## src/rtl/brew_sequencer.sv

```systemverilog
// brew_sequencer: coin/credit handling, price check and timed valve sequencing for the coffee machine.
// Optional SUGAR_OPT_EN adds a no_sugar input that drops the SUGAR step for one brew.
module brew_sequencer #(
    parameter int TICK_DIV   = 50_000_000,
    parameter int CREDIT_MAX = 9
) (
    input  logic       clock,
    input  logic       reset,
    input  logic       coin_100,
    input  logic [2:0] coffee_type,
    input  logic       confirm,
    input  logic       cancel,
`ifdef SUGAR_OPT_EN
    input  logic       no_sugar,
`endif
    output logic [3:0] credit,
    output logic [3:0] change,
    output logic       water,
    output logic       coffee,
    output logic       sugar,
    output logic       milk,
    output logic       chocolate,
    output logic       busy,
    output logic       finished,
    output logic       error
);
    typedef enum logic [2:0] {IDLE, WATER, COFFEE, SUGAR, MILK, CHOC, DONE} state_t;

    localparam int PW = TICK_DIV > 1 ? $clog2(TICK_DIV) : 1;
    localparam logic [PW-1:0] PRESC_LAST = PW'(TICK_DIV - 1);
    localparam logic [3:0] CMAX = 4'(CREDIT_MAX);

    // Recipe packed as {choc, milk, sugar, coffee, water}, two bits of ticks each.
    function automatic logic [9:0] recipe(input logic [2:0] t);
        case (t)
            3'd0:    recipe = {2'd0, 2'd0, 2'd0, 2'd2, 2'd1};
            3'd1:    recipe = {2'd0, 2'd0, 2'd1, 2'd2, 2'd3};
            3'd2:    recipe = {2'd0, 2'd3, 2'd1, 2'd2, 2'd1};
            3'd3:    recipe = {2'd2, 2'd2, 2'd1, 2'd2, 2'd1};
            3'd4:    recipe = {2'd3, 2'd1, 2'd1, 2'd0, 2'd2};
            default: recipe = 10'd0;
        endcase
    endfunction

    function automatic logic [1:0] price(input logic [2:0] t);
        case (t)
            3'd0, 3'd1: price = 2'd1;
            3'd2, 3'd4: price = 2'd2;
            3'd3:       price = 2'd3;
            default:    price = 2'd0;
        endcase
    endfunction

    // First step at or after index 'from' (0 = water) with nonzero duration, else DONE.
    function automatic state_t first_step(input logic [9:0] r, input logic [2:0] from);
        first_step = DONE;
        for (int i = 4; i >= 0; i--)
            if (i >= int'(from) && r[2*i +: 2] != 2'd0) first_step = state_t'(3'(i + 1));
    endfunction

    function automatic logic [1:0] dur_of(input logic [9:0] r, input state_t s);
        case (s)
            WATER:   dur_of = r[1:0];
            COFFEE:  dur_of = r[3:2];
            SUGAR:   dur_of = r[5:4];
            MILK:    dur_of = r[7:6];
            CHOC:    dur_of = r[9:8];
            default: dur_of = 2'd0;
        endcase
    endfunction

    state_t        state, next_state;
    logic          prev_coin, prev_confirm, prev_cancel;
    logic          coin_e, confirm_e, cancel_e;
    logic [9:0]    rec, rec_in;
    logic [PW-1:0] presc;
    logic [1:0]    tick;
    logic [3:0]    eff;
    logic          accept, reject, do_cancel, restart;

    assign coin_e    = coin_100 & ~prev_coin;
    assign confirm_e = confirm & ~prev_confirm;
    assign cancel_e  = cancel & ~prev_cancel;
    assign eff       = coin_e && credit < CMAX ? credit + 4'd1 : credit;
    assign do_cancel = state == IDLE && cancel_e;
    assign accept    = state == IDLE && confirm_e && !cancel_e && coffee_type < 3'd5 &&
                       eff >= {2'b00, price(coffee_type)};
    assign reject    = state == IDLE && confirm_e && !cancel_e && !accept;
    assign restart   = next_state != state || state == IDLE;

`ifdef SUGAR_OPT_EN
    assign rec_in = recipe(coffee_type) & ~{4'd0, {2{no_sugar}}, 4'd0};
`else
    assign rec_in = recipe(coffee_type);
`endif

    always_comb begin
        next_state = state;
        if (state == IDLE)
            next_state = accept ? first_step(rec_in, 3'd0) : IDLE;
        else if (state == DONE)
            next_state = presc == PRESC_LAST ? IDLE : DONE;
        else if (presc == PRESC_LAST && tick == dur_of(rec, state) - 2'd1)
            next_state = first_step(rec, 3'(state));
    end

    always_ff @(posedge clock or posedge reset) begin
        if (reset) begin
            state        <= IDLE;
            prev_coin    <= 1'b0;
            prev_confirm <= 1'b0;
            prev_cancel  <= 1'b0;
            rec          <= '0;
            presc        <= '0;
            tick         <= '0;
            credit       <= '0;
            change       <= '0;
            error        <= 1'b0;
            water        <= 1'b0;
            coffee       <= 1'b0;
            sugar        <= 1'b0;
            milk         <= 1'b0;
            chocolate    <= 1'b0;
            busy         <= 1'b0;
            finished     <= 1'b0;
        end else begin
            state        <= next_state;
            prev_coin    <= coin_100;
            prev_confirm <= confirm;
            prev_cancel  <= cancel;
            rec          <= accept ? rec_in : rec;
            presc        <= restart || presc == PRESC_LAST ? '0 : presc + PW'(1);
            tick         <= restart ? 2'd0 : presc == PRESC_LAST ? tick + 2'd1 : tick;
            credit       <= accept || do_cancel ? 4'd0 : eff;
            change       <= accept ? eff - {2'b00, price(coffee_type)} :
                            do_cancel ? eff :
                            coin_e && state == IDLE && !reject ? 4'd0 : change;
            error        <= reject ? 1'b1 : coin_e || accept ? 1'b0 : error;
            water        <= next_state == WATER;
            coffee       <= next_state == COFFEE;
            sugar        <= next_state == SUGAR;
            milk         <= next_state == MILK;
            chocolate    <= next_state == CHOC;
            busy         <= next_state != IDLE;
            finished     <= next_state == DONE;
        end
    end
endmodule

```

## config.mk

```make
export PLATFORM = asap7
export DESIGN_NAME = brew_sequencer
export DESIGN_NICKNAME = d
export VERILOG_FILES = /design/src/rtl/brew_sequencer.sv
export SDC_FILE = /design/constraint.sdc
export NUM_CORES = 1
export LEC_CHECK = 0
export ABC_CLOCK_PERIOD_IN_PS = 900
export BUFFER_PORTS_ARGS = -buffer_cell BUFx2_ASAP7_75t_R
export CAP_MARGIN = 30
export CORE_MARGIN = 1.2
export CORE_UTILIZATION = 55
export CORNER = WC
export CTS_CLUSTER_SIZE = 40
export DETAILED_ROUTE_END_ITERATION = 8
export PLACE_DENSITY = 0.87
export SLEW_MARGIN = 10
export SYNTH_ARGS = -nofsm -noshare
export SYNTH_HDL_FRONTEND = slang
export SYNTH_SLANG_ARGS = --single-unit
```

## constraint.sdc

```tcl
# times in ps, capacitances in fF
create_clock -name clock -period 900 [get_ports clock]
set_input_delay 45 -clock clock [delete_from_list [all_inputs] [get_ports clock]]
set_output_delay 45 -clock clock [all_outputs]
set_load 1 [all_outputs]
```

## Word level (Yosys, flattened, before mapping)

Cells that the tools add are included.

- Register bits: 60
- Logic and storage cells: 125
- Output and inout bits: 16

- Equal/unequal tests: 19
- $add $sub $neg: 5
- Bitwise gates (word level): 6
- Reductions and logical operators: 40
- Muxes and demuxes: 30
- Magnitude comparators: 8

Operator list:

| cell | count |
|---|---|
| $pmux 10 s5 | 1 |
| $mux 3 | 13 |
| $add 26x1->26 const B | 1 |
| $eq 26x26->1 const B | 1 |
| $mux 26 | 1 |
| $reduce_bool 2->1 | 12 |
| $eq 3x3->1 const B | 7 |
| $mux 4 | 5 |
| $eq 3x2->1 const B | 6 |
| $logic_and 1x1->1 | 15 |
| $mux 2 | 6 |
| $pmux 2 s5 | 1 |
| $eq 3x1->1 const B | 3 |
| $ge 1x3->1 const A | 2 |
| $ge 2x3->1 const A | 2 |
| $logic_not 3->1 | 2 |
| $pmux 2 s3 | 1 |
| $reduce_bool 3->1 | 2 |
| $add 4x1->4 const B | 1 |
| $ge 4x2->1 | 1 |
| $logic_or 1x1->1 | 4 |
| $lt 4x4->1 const B | 1 |
| $reduce_or 2->1 | 2 |
| $sub 4x2->4 | 1 |
| other kinds (10) | 17 |

## Depth between registers and ports, before layout

Gate-level depths: netlist of run 1.

- Word-level depth: 14
- Gate-level depth with buffers: 11
- Mapped depth without buffers: 9

## Least setup slack after synthesis of run 1

Ideal clock, no wire load.

- Kind: flip-flop to flip-flop
- From: reg presc[0]
- To: reg presc[25]
- Data arrival time: 663.5 ps
- Buffers on the path: 0
- Cell stages (with the launch flop): 9
- Path slack: 201.4 ps
- Cell sequence: DFFASRHQNx1 OR5x2 OR4x2 OR5x2 OR5x2 OR3x1 OR3x1 XNOR2x1 AND3x2

- Longest elaborated chain between the ends: 9

RTL lines:

| element | line | text |
|---|---|---|
| start: declaration | 76 | `logic [PW-1:0] presc;` |
| start signal: assignment | 132 | `presc <= restart \|\| presc == PRESC_LAST ? '0 : presc + PW'(1);` |
| $eq 26x26->1 | 102, 103, 132 |  |
| $logic_and 1x1->1 | 103 | `else if (presc == PRESC_LAST && tick == dur_of(rec, state) - 2'd1)` |
| $mux 3 | 103 |  |
| $mux 3 | 101 | `else if (state == DONE)` |
| $mux 3 | 99 | `if (state == IDLE)` |
| $ne 3x3->1 | 89 | `assign restart = next_state != state \|\| state == IDLE;` |
| $logic_or 1x1->1 | 89 |  |
| $logic_or 1x1->1 | 132 |  |
| $mux 26 (*) | 132 |  |

Every way passes the cells marked *; elsewhere a longest branch is shown, timed or not.
A chain may end at the register's enable or synchronous reset.

## Worst setup path in the final report of run 1

- From: reg state[0]
- To: reg presc[4]

- Longest elaborated chain between the ends: 14

RTL lines:

| element | line | text |
|---|---|---|
| start: declaration | 72 | `state_t state, next_state;` |
| start signal: assignment | 127 | `state <= next_state;` |
| $eq 3x3->1, or another cell as far along | 62 | `case (s)` |
| $pmux 2 s5 / $logic_and 1x1->1 (equally long branches) | 62, 58 |  |
| $mux 2 (on tied branches) | 101, 58 |  |
| $mux 2 / $mux 3 (equally long branches) | 99, 58 |  |
| $sub 2x1->2 / $mux 3 (equally long branches) | 103, 58 |  |
| $eq 2x2->1 / $mux 3 (equally long branches) | 103, 58 |  |
| $logic_and 1x1->1 / $mux 3 (equally long branches) | 103, 58 |  |
| $mux 3 | 103 |  |
| $mux 3 | 101 |  |
| $mux 3 | 99 |  |
| $ne 3x3->1 | 89 |  |
| $logic_or 1x1->1 (*) | 89 |  |
| $logic_or 1x1->1 (*) | 132 |  |
| $mux 26 (*) | 132 |  |

Every way passes the cells marked *; elsewhere a longest branch is shown, timed or not. The select of a mux whose other input is x is not followed.

==> impl_metrics.py, run 1 <==
metrics = {
    "status": {
        "outcome": "complete, no violations",
    },
    "floorplanning": {
        "row_count": 34,
        "die_area_sq_um": 140,
        "die_h_microns": 11.8,
        "die_w_microns": 11.8,
        "core_area_sq_um": 85.8,
        "initial_core_util": 0.571,
        "ios": 24,
    },
    "cells_and_area": {
        "stdcell_area_sq_um": 56.7,
        "n_antenna_cell": 0,
        "syn2layout_area_growth_pct": 15.9,
        "seqCellArea_sq_um": 21.6,
        "fillers": 423,
        "final_util": 0.662,
        "mostFrequentLayoutCells": "57 x DFFASRHQNx1, 57 x TIEHIx1, 46 x BUFx2",
        "multiInputGateArea_sq_um": 24.6,
        "instances_no_fill": 504,
        "drive_gt1_frac": 0.291,
        "nNetsFinal": 439,
    },
    "worst_setup_path": {
        "startpoint_type": "flop",
        "required_ps": 962,
        "cp-startpoint": "state[0]",
        "r2r-end": "presc[4]",
        "rrSetupSlack_ps": 179,
        "reg2regPathDepth": 9,
        "worstPathArrival_ps": 784,
        "timing.rr.start": "state[0]",
        "crit_type": "reg -> reg",
        "critPathMaxFanout": 28,
        "cp-endpoint": "presc[4]",
        "end_kind": "flop",
    },
    "sta": {
        "worstMarginPinSlew_ps": 219,
        "grt_setup_unrepaired": "no",
        "fin_crit_ps": 721,
        "relSlewSlack": 0.314,
        "fmax_mhz": 1390,
        "final_hold_viol_count": 0,
        "setup_ws_ps": 179,
        "post-route-period-util": 0.801,
        "setup_violations": 0,
        "finalClockSkew_ps": 11.9,
        "setup-tns-final_ps": 0,
        "maxSlewViolCount": 0,
    },
    "placed_design": {
        "port_buffers": 23,
        "post-place-ws_ps": 183,
        "hpwlAfterDp_microns": 593,
        "place_area_sq_um": 54.2,
        "place.gp.congestion": 0.566,
        "dp.cells": 476,
    },
    "clocking": {
        "cts.htree.levels": 3,
        "cts_root_buffer": "BUFx2",
        "cts_buffers": 9,
        "cts_sinks": 57,
        "post-cts-setup-buffers": 0,
        "cts_tree": "done",
        "cts.clk_slew.worst_paths_ps": 46,
        "clk_latency_ps": 97,
        "cts_buffer_depth": 2,
    },
    "pwr": {
        "ir_worst_vdd_v": 0.000531,
        "p_per_area_nw_per_um2": 1550,
        "p_leak_nw": 635,
    },
    "drt": {
        "drtIter0Drc": 107,
        "wire_per_inst_microns": 1.62,
        "drc": 0,
        "drt-total-wl_microns": 816,
        "wl_m2_microns": 295,
        "m4WireLength_microns": 80,
        "antenna_left": 0,
        "post_drt_via_cell_ratio": 6.74,
        "vias": 3395,
        "drt-pass1-iter-count": 4,
        "wl_m3_microns": 425,
    },
    "yosys": {
        "syn_area_sq_um": 49.0,
        "synth_cells": 341,
        "yosysWarnings": 1,
        "ys_dominant_reg_cell": "DFFASRHQNx1",
        "synth-seq-area-share": 0.441,
        "synth-async-reset-ratio": 1.00,
        "synth_seq_cells": 57,
        "ys_types": 37,
        "syn_avg_cell_area_sq_um": 0.144,
    },
    "grt": {
        "grt_max_degree": 34,
        "grt.total_usage": 0.0748,
        "grt_pass1_vias": 3043,
        "grt_pass1_wl_microns": 1370,
        "gr-total-overflow": 0,
    },
    "run": {
        "max_cap_viol_count": 0,
    },
    "worst_hold_path": {
        "hp-class": "in -> async",
    },
}
[cells in the mapped netlist, types with 11 or more instances]
cell / n / area [sq um]
AND2x2: 16 / 1.40
AND3x1: 33 / 2.89
AO21x1: 22 / 1.92
AOI21x1: 11 / 1.28
BUFx2: 14 / 1.02
DFFASRHQNx1: 57 / 21.6
INVx1: 37 / 1.62
NAND2x1: 18 / 1.57
NOR2x1: 12 / 1.05
OAI21x1: 11 / 1.28
OR3x1: 19 / 1.66
XNOR2x2: 12 / 1.92
[registers in the layout (all words and copies together), names as in the netlist, 2 cells and up]
register	count
tick	2
change	4
credit	4
state	3
presc	26
rec	7
[layer usage]
metal / share of wire / vias up / GRT usage
M7: 0 / - / 0
M6: 0 / 0 / 0
M5: 0.018 / 0 / 0.0233
M4: 0.098 / 16 / 0.0231
M3: 0.52 / 182 / 0.154
M2: 0.36 / 1898 / 0.165
M1: - / 1299 / -
[power by group]
| part | internal, mW | switching [mW] | leakage [nW] |
|---|---|---|---|
| clock | 0.0221 | 0.0222 | 27.1 |
| sequential | 0.0373 | 0.000111 | 124 |
| combinational | 0.00181 | 0.00392 | 484 |
| total | 0.0612 | 0.0262 | 635 |
[through the flow]
step	hold slack [ps]	power (mW)
6_report	6.60	0.0880
5_1_grt	2.79	0.0908
4_1_cts	1.62	0.0879
3_5_place_dp	55.2	0.0442
3_3_place_gp	54.4	0.0441
2_1_floorplan	26.1	0.0432
[critical path: stages (launching register included)]
cell,delay (ps)
DFFASRHQNx1,140
INVx1,61
OR4x1,66
OA211x2,59
XNOR2x2,57
NAND2x1,45
AO211x2,53
AND4x1,44
BUFx2,82
AND4x2,73
[timing repair]
action	4_1_cts	5_1_grt
endpoints found under the hold margin	29	2
resized for setup	0	0
hold buffers	10	2
[area by class of cell]
type / count / area share
clock inverters: 3 / 0.00411
clock buffers: 13 / 0.0249
inverters: 39 / 0.0308
flip-flops and latches: 57 / 0.381
well taps: 68 / 0.0349
tie cells: 57 / 0.0439
multi-input cells: 230 / 0.433
repair buffers: 37 / 0.0475
[cells by family (layout without fill, tap and decap cells)]
| kind of cell | after synthesis | after routing | share of synthesized area |
|---|---|---|---|
| other cells | 1 | 57 | 0.000893 |
| compound gates | 67 | 67 | 0.155 |
| xor+xnor | 22 | 22 | 0.0723 |
| buf+inv | 53 | 92 | 0.0563 |
| simple gates | 141 | 141 | 0.274 |
| flops | 57 | 57 | 0.441 |
[worst min path at each step]
stage / startpoint / end / slack [ps] / cells past startpoint
3_5_place_dp: confirm / prev_confirm / 55 / 1
2_1_floorplan: cancel / prev_cancel / 26 / 0
5_1_grt: reset / prev_coin / 3 / 3
3_3_place_gp: confirm / prev_confirm / 54 / 1
6_report: reset / prev_coin / 7 / 3
4_1_cts: coin_100 / prev_coin / 2 / 3
No activity file was read; power rests on OpenSTA's default activity.
==> run 2: changes to the inputs <==
--- a/config.mk
+++ b/config.mk
@@ -5,7 +5,7 @@
 export SDC_FILE = /design/constraint.sdc
 export NUM_CORES = 1
 export LEC_CHECK = 0
-export ABC_CLOCK_PERIOD_IN_PS = 900
+export ABC_CLOCK_PERIOD_IN_PS = 665
 export BUFFER_PORTS_ARGS = -buffer_cell BUFx2_ASAP7_75t_R
 export CAP_MARGIN = 30
 export CORE_MARGIN = 1.2
==> constraint.sdc (replaced) <==
# times in ps, capacitances in fF
create_clock -name clock -period 665 [get_ports clock]
set_input_delay 33.25 -clock clock [delete_from_list [all_inputs] [get_ports clock]]
set_output_delay 33.25 -clock clock [all_outputs]
set_load 1 [all_outputs]
==> run 2 against run 1 <==
Sequential share of layout area is 1.1 points lower. Maximum frequency is 11% higher. Wire length is 2.7% higher. Utilization is 2.0 points higher. Non-clock buffer count is 26 higher. Total power is 29% higher. Clock skew is 2.2 ps lower. Clock power is 23% higher. Via count is 2.2% higher. Worst setup slack worse by 170 ps. Critical endpoint is now presc[25]. Largest cell class unchanged.
==> impl_metrics.py, run 2 (synthesis results as in run 1) <==
metrics = {
    "sta": {
        "finalClockSkew_ps": 9.68,
        "fin_crit_ps": 652,
        "hold_ws_ps": 11.5,
        "setup_violations": 0,
        "fmax_mhz": 1530,
        "relSlewSlack": 0.220,
        "final_hold_viol_count": 0,
        "post-route-period-util": 0.981,
        "grt_setup_unrepaired": "no",
        "maxSlewViolCount": 0,
        "worstMarginPinSlew_ps": 250,
    },
    "worst_setup_path": {
        "reg2regPathDepth": 8,
        "crit_type": "reg -> reg",
        "end_kind": "flop",
        "timing.rr.start": "presc[4]",
        "rrSetupSlack_ps": 13,
        "critPathMaxFanout": 3,
        "startpoint_type": "flop",
        "cp-startpoint": "presc[4]",
        "worstPathArrival_ps": 717,
        "r2r-end": "presc[25]",
        "required_ps": 730,
    },
    "clocking": {
        "cts_tree": "done",
        "clk_latency_ps": 94,
        "cts_buffers": 9,
        "cts_root_buffer": "BUFx2",
        "cts.clk_slew.worst_paths_ps": 49,
        "cts_sinks": 57,
        "post_cts.resized_instances": 0,
        "cts_buffer_depth": 2,
        "cts.htree.levels": 3,
    },
    "drt": {
        "drtIter0Drc": 157,
        "wire_per_inst_microns": 1.58,
        "drt-pass1-iter-count": 4,
        "drt-total-wl_microns": 838,
        "antenna_left": 0,
        "vias": 3468,
        "drc": 0,
        "post_drt_via_cell_ratio": 6.54,
    },
    "worst_hold_path": {
        "min_path_cells": 4,
        "hp-class": "in -> reg",
        "min_to": "rec[7]",
        "hp-start": "coffee_type[2]",
    },
    "pwr": {
        "switching_share": 0.310,
        "comb_power_share": 0.074,
        "seqPwrFrac": 0.447,
        "ir_worst_vdd_v": 0.000819,
        "power_frac_clock": 0.479,
        "switching_power_mw": 0.0352,
        "power.internal_mw": 0.0776,
        "p_leak_nw": 674,
        "p_per_area_nw_per_um2": 1940,
    },
    "floorplanning": {
        "die_h_microns": 11.8,
        "core_area_sq_um": 85.8,
        "row_count": 34,
        "die_area_sq_um": 140,
        "initial_core_util": 0.571,
        "ios": 24,
        "die_w_microns": 11.8,
    },
    "placed_design": {
        "port_buffers": 23,
        "place.gp.congestion": 0.588,
        "hpwlAfterDp_microns": 637,
    },
    "cells_and_area": {
        "n_antenna_cell": 0,
        "mostFrequentLayoutCells": "73 x BUFx2, 57 x DFFASRHQNx1, 57 x TIEHIx1",
        "regMostFlops": "presc",
        "multiInputGateArea_sq_um": 24.6,
        "nNetsFinal": 465,
        "layout_commonest_cell": "BUFx2",
        "final_util": 0.682,
        "largest_reg_flops": 26,
        "drive_gt1_frac": 0.331,
        "syn2layout_area_growth_pct": 19.4,
        "fillers": 441,
        "seqCellArea_sq_um": 21.6,
        "largest_registers": "presc: 26 flops, rec: 7 flops",
    },
    "grt": {
        "grt_pass1_wl_microns": 1420,
        "gr-total-overflow": 0,
        "grt_pass1_vias": 3327,
        "grt_max_degree": 39,
        "grt.total_usage": 0.0769,
    },
    "status": {
        "outcome": "complete, no violations",
    },
    "run": {
        "max_cap_viol_count": 0,
    },
}
[run 2: cell count changes in the layout (fill, tap and decap cells not counted)]
| cell | before | now |
|---|---|---|
| BUFx2 | 46 | 73 |
| BUFx8 | 2 | 0 |
| BUFx3 | 0 | 1 |
| INVx3 | 2 | 1 |
| INVx5 | 0 | 1 |
[run 2: routing by layer]
metal | part of all wire | wire [microns] | vias to the layer above | GRT usage
M6 | 0 | 0 | 0 | 0
M1 | - | - | 1351 | -
M4 | 0.089 | 75 | 17 | 0.0220
M3 | 0.52 | 439 | 174 | 0.163
M2 | 0.36 | 305 | 1926 | 0.168
M7 | 0 | 0 | - | 0
M5 | 0.020 | 17 | 0 | 0.0215
[run 2: worst max path at each step]
stage / endpoint / slack [ps] / cells past startpoint
2_1_floorplan: presc[25] / -33 / 8
3_3_place_gp: presc[23] / 19 / 8
3_5_place_dp: presc[23] / 10 / 8
4_1_cts: presc[23] / 5 / 8
5_1_grt: presc[25] / 3 / 8
6_report: presc[25] / 13 / 8
[run 2: critical path, cell delays in order (launching register included)]
cell         delay [ps]
DFFASRHQNx1         102
OR5x2                92
OR4x2                73
OR5x2                89
OR5x2                92
OR3x1                55
OR3x1                58
XNOR2x1              21
AND3x2               42
[run 2: timing repair]
| action | CTS | global route |
|---|---|---|
| endpoints found under the setup margin | 0 | 2 |
| hold buffers | 12 | 2 |
| endpoints found under the hold margin | 38 | 2 |
| setup buffers | 0 | 3 |
[run 2: area by class of cell]
cell class / count / area share
multi-input combinational: 230 / 0.420
timing repair buffer: 63 / 0.0788
inverter: 39 / 0.0299
clock buffer: 13 / 0.0207
sequential: 57 / 0.369
clock inverter: 3 / 0.00449
tap: 68 / 0.0339
tie: 57 / 0.0426
[run 2: power by group through the flow]
stage,combinational (mW),clock [mW],sequential [mW]
2_1_floorplan,0.00572,0,0.0525
3_3_place_gp,0.00714,0,0.0524
3_5_place_dp,0.00722,0,0.0524
4_1_cts,0.00814,0.0547,0.0507
5_1_grt,0.00904,0.0576,0.0507
6_report,0.00842,0.0543,0.0507
[run 2: through the flow]
step           cell area (sq um)  TNS, ps  setup slack, ps  total power, mW  cells
6_report                    58.5        0             12.9            0.113    530
5_1_grt                     58.5        0             2.92            0.117    530
4_1_cts                     58.1        0             4.77            0.114    525
3_5_place_dp                55.8        0             9.87           0.0596    497
3_3_place_gp                55.8        0             18.8           0.0595    497
2_1_floorplan               51.4    -36.9            -33.2           0.0582    397
==> run 3: changes to the inputs <==
--- a/config.mk
+++ b/config.mk
@@ -9,11 +9,11 @@
 export BUFFER_PORTS_ARGS = -buffer_cell BUFx2_ASAP7_75t_R
 export CAP_MARGIN = 30
 export CORE_MARGIN = 1.2
-export CORE_UTILIZATION = 55
+export CORE_UTILIZATION = 61
 export CORNER = WC
 export CTS_CLUSTER_SIZE = 40
 export DETAILED_ROUTE_END_ITERATION = 8
-export PLACE_DENSITY = 0.87
+export PLACE_DENSITY = 0.94
 export SLEW_MARGIN = 10
 export SYNTH_ARGS = -nofsm -noshare
 export SYNTH_HDL_FRONTEND = slang
==> run 3 against run 2 <==
Die area fell by 7.9%. Maximum frequency fell by 0.21%. Total power fell by 3.9%. Clock skew rose by 1.6 ps. Sequential power barely moved. Utilization rose by 7.6 points. Clock power fell by 8.1%. Via count rose by 1.3%. Combinational power rose by 0.7%. Worst setup slack got worse by 1.4 ps. Register-to-register slack barely moved. Critical path type unchanged. Critical endpoint is now presc[23]. Largest cell class unchanged. Highest routed layer unchanged.
==> impl_metrics.py, run 3 (synthesis results as in run 1) <==
metrics = {
    "cells_and_area": {
        "mostFrequentLayoutCells": "70 x BUFx2, 57 x DFFASRHQNx1, 57 x TIEHIx1",
        "syn2layout_area_growth_pct": 19.2,
        "largest_reg_flops": 26,
        "regMostFlops": "presc",
        "nNetsFinal": 466,
        "largest_registers": "presc: 26 flops, rec: 7 flops",
        "final_util": 0.758,
        "layout_commonest_cell": "BUFx2",
        "instances_no_fill": 527,
        "drive_gt1_frac": 0.335,
        "stdcell_area_sq_um": 58.4,
        "n_antenna_cell": 0,
        "fillers": 372,
    },
    "worst_setup_path": {
        "cp-endpoint": "presc[23]",
        "crit_cells": 8,
        "reg2regPathDepth": 8,
        "crit_type": "reg -> reg",
        "worstPathArrival_ps": 719,
        "worst-path-buf-inv": 1,
        "end_kind": "flop",
        "timing.rr.start": "presc[0]",
        "path_delay_family": "simple AND/OR/NAND/NOR gates",
        "critPathSlowestCell": "DFFASRHQNx1",
        "r2r-end": "presc[23]",
        "slowest_delay_ps": 105,
        "crit_chain": "OR5x2 -> OR4x2 -> OR5x2 -> OR5x2 -> OR3x1 -> BUFx3 -> XOR2x2 -> AND3x1",
        "cp-startpoint": "presc[0]",
        "startpoint_type": "flop",
        "rrSetupSlack_ps": 12,
        "required_ps": 731,
        "cpMostUsedCell": "OR5x2",
        "critPathMaxFanout": 3,
    },
    "clocking": {
        "cts.clk_slew.worst_paths_ps": 56,
        "cts_root_buffer": "BUFx2",
        "cts_tree": "done",
        "cts_buffers": 9,
        "clk_latency_ps": 97,
        "cts_sinks": 57,
        "cts.htree.levels": 3,
        "cts_buffer_depth": 2,
    },
    "placed_design": {
        "hpwlAfterDp_microns": 682,
        "place_area_sq_um": 55.7,
        "place.gp.congestion": 0.600,
        "dp.cells": 494,
        "port_buffers": 23,
    },
    "sta": {
        "worstMarginPinSlew_ps": 239,
        "finalClockSkew_ps": 11.3,
        "setup_violations": 0,
        "maxSlewViolCount": 0,
        "post-route-period-util": 0.983,
        "fin_crit_ps": 653,
        "fmax_mhz": 1530,
        "final_hold_viol_count": 0,
        "relSlewSlack": 0.254,
        "grt_setup_unrepaired": "no",
    },
    "grt": {
        "grt_pass1_vias": 3369,
        "grt.total_usage": 0.0913,
        "grt_pass1_wl_microns": 1520,
        "grt_max_degree": 38,
        "gr-total-overflow": 0,
    },
    "floorplanning": {
        "die_h_microns": 11.4,
        "row_count": 32,
        "ios": 24,
        "die_w_microns": 11.4,
        "initial_core_util": 0.636,
        "core_area_sq_um": 77.0,
        "die_area_sq_um": 129,
    },
    "drt": {
        "drt-pass1-iter-count": 4,
        "post_drt_via_cell_ratio": 6.67,
        "wire_per_inst_microns": 1.70,
        "vias": 3513,
        "drt-total-wl_microns": 896,
        "antenna_left": 0,
        "drc": 0,
        "drtIter0Drc": 150,
    },
    "pwr": {
        "p_leak_nw": 676,
        "p_per_area_nw_per_um2": 1870,
        "ir_worst_vdd_v": 0.000669,
    },
    "worst_hold_path": {
        "hp-class": "in -> reg",
    },
    "status": {
        "outcome": "complete, no violations",
    },
    "run": {
        "max_cap_viol_count": 0,
    },
}
[run 3: worst min path at each step]
stage	start	end	cells past startpoint
after CTS	coffee_type[2]	rec[7]	4
after detailed placement	confirm	prev_confirm	1
after floorplan	cancel	prev_cancel	0
final	coffee_type[2]	rec[7]	4
after global placement	confirm	prev_confirm	1
after global routing	coffee_type[2]	rec[7]	4
[run 3: metal layers]
| metal | routed length, microns | global-route usage | vias to the layer above | share of wire |
|---|---|---|---|---|
| M7 | 0 | 0 | - | 0 |
| M6 | 0 | 0 | 0 | 0 |
| M5 | 14 | 0.0227 | 0 | 0.016 |
| M4 | 100 | 0.0251 | 16 | 0.11 |
| M3 | 482 | 0.201 | 231 | 0.54 |
| M2 | 299 | 0.194 | 1913 | 0.33 |
| M1 | - | - | 1353 | - |
[run 3: area by class of cell]
| cell class | instances | area [sq um] | area share |
|---|---|---|---|
| timing repair buffer | 64 | 4.74 | 0.0812 |
| clock inverter | 7 | 0.671 | 0.0115 |
| clock buffer | 9 | 0.656 | 0.0112 |
| multi-input combinational | 230 | 24.6 | 0.421 |
| sequential | 57 | 21.6 | 0.370 |
| tie | 57 | 2.49 | 0.0427 |
| tap | 64 | 1.87 | 0.0320 |
| inverter | 39 | 1.76 | 0.0302 |
[run 3: timing repair]
item                                    in CTS  in global routing
hold buffers                                14                  0
resized for setup                            0                  3
setup buffers                                0                  3
endpoints found under the hold margin       43                  0
endpoints found under the setup margin       0                  5
[run 3: power breakdown]
group	leakage, nW	internal, mW	switching [mW]	total (mW)
registers	124	0.0504	0.000151	0.0507
clock network	19.8	0.0157	0.0342	0.0499
logic	532	0.00257	0.00538	0.00848
total	676	0.0687	0.0397	0.109
[run 3: metrics by stage]
stage          setup slack [ps]  TNS [ps]  hold slack (ps)  power, mW
2_1_floorplan             -33.2     -36.9             14.4     0.0582
3_3_place_gp               27.3         0             42.7     0.0595
3_5_place_dp               18.3         0             43.5     0.0596
4_1_cts                    2.72         0             2.97      0.109
5_1_grt                   0.825         0             2.54      0.113
6_report                   11.5         0             5.46      0.109
[run 3: worst reg2reg max path: stages, from the launching register on]
cell and delay (ps):
DFFASRHQNx1 105, OR5x2 93, OR4x2 74, OR5x2 88, OR5x2 91, OR3x1 53
BUFx3 36, XOR2x2 48, AND3x1 35
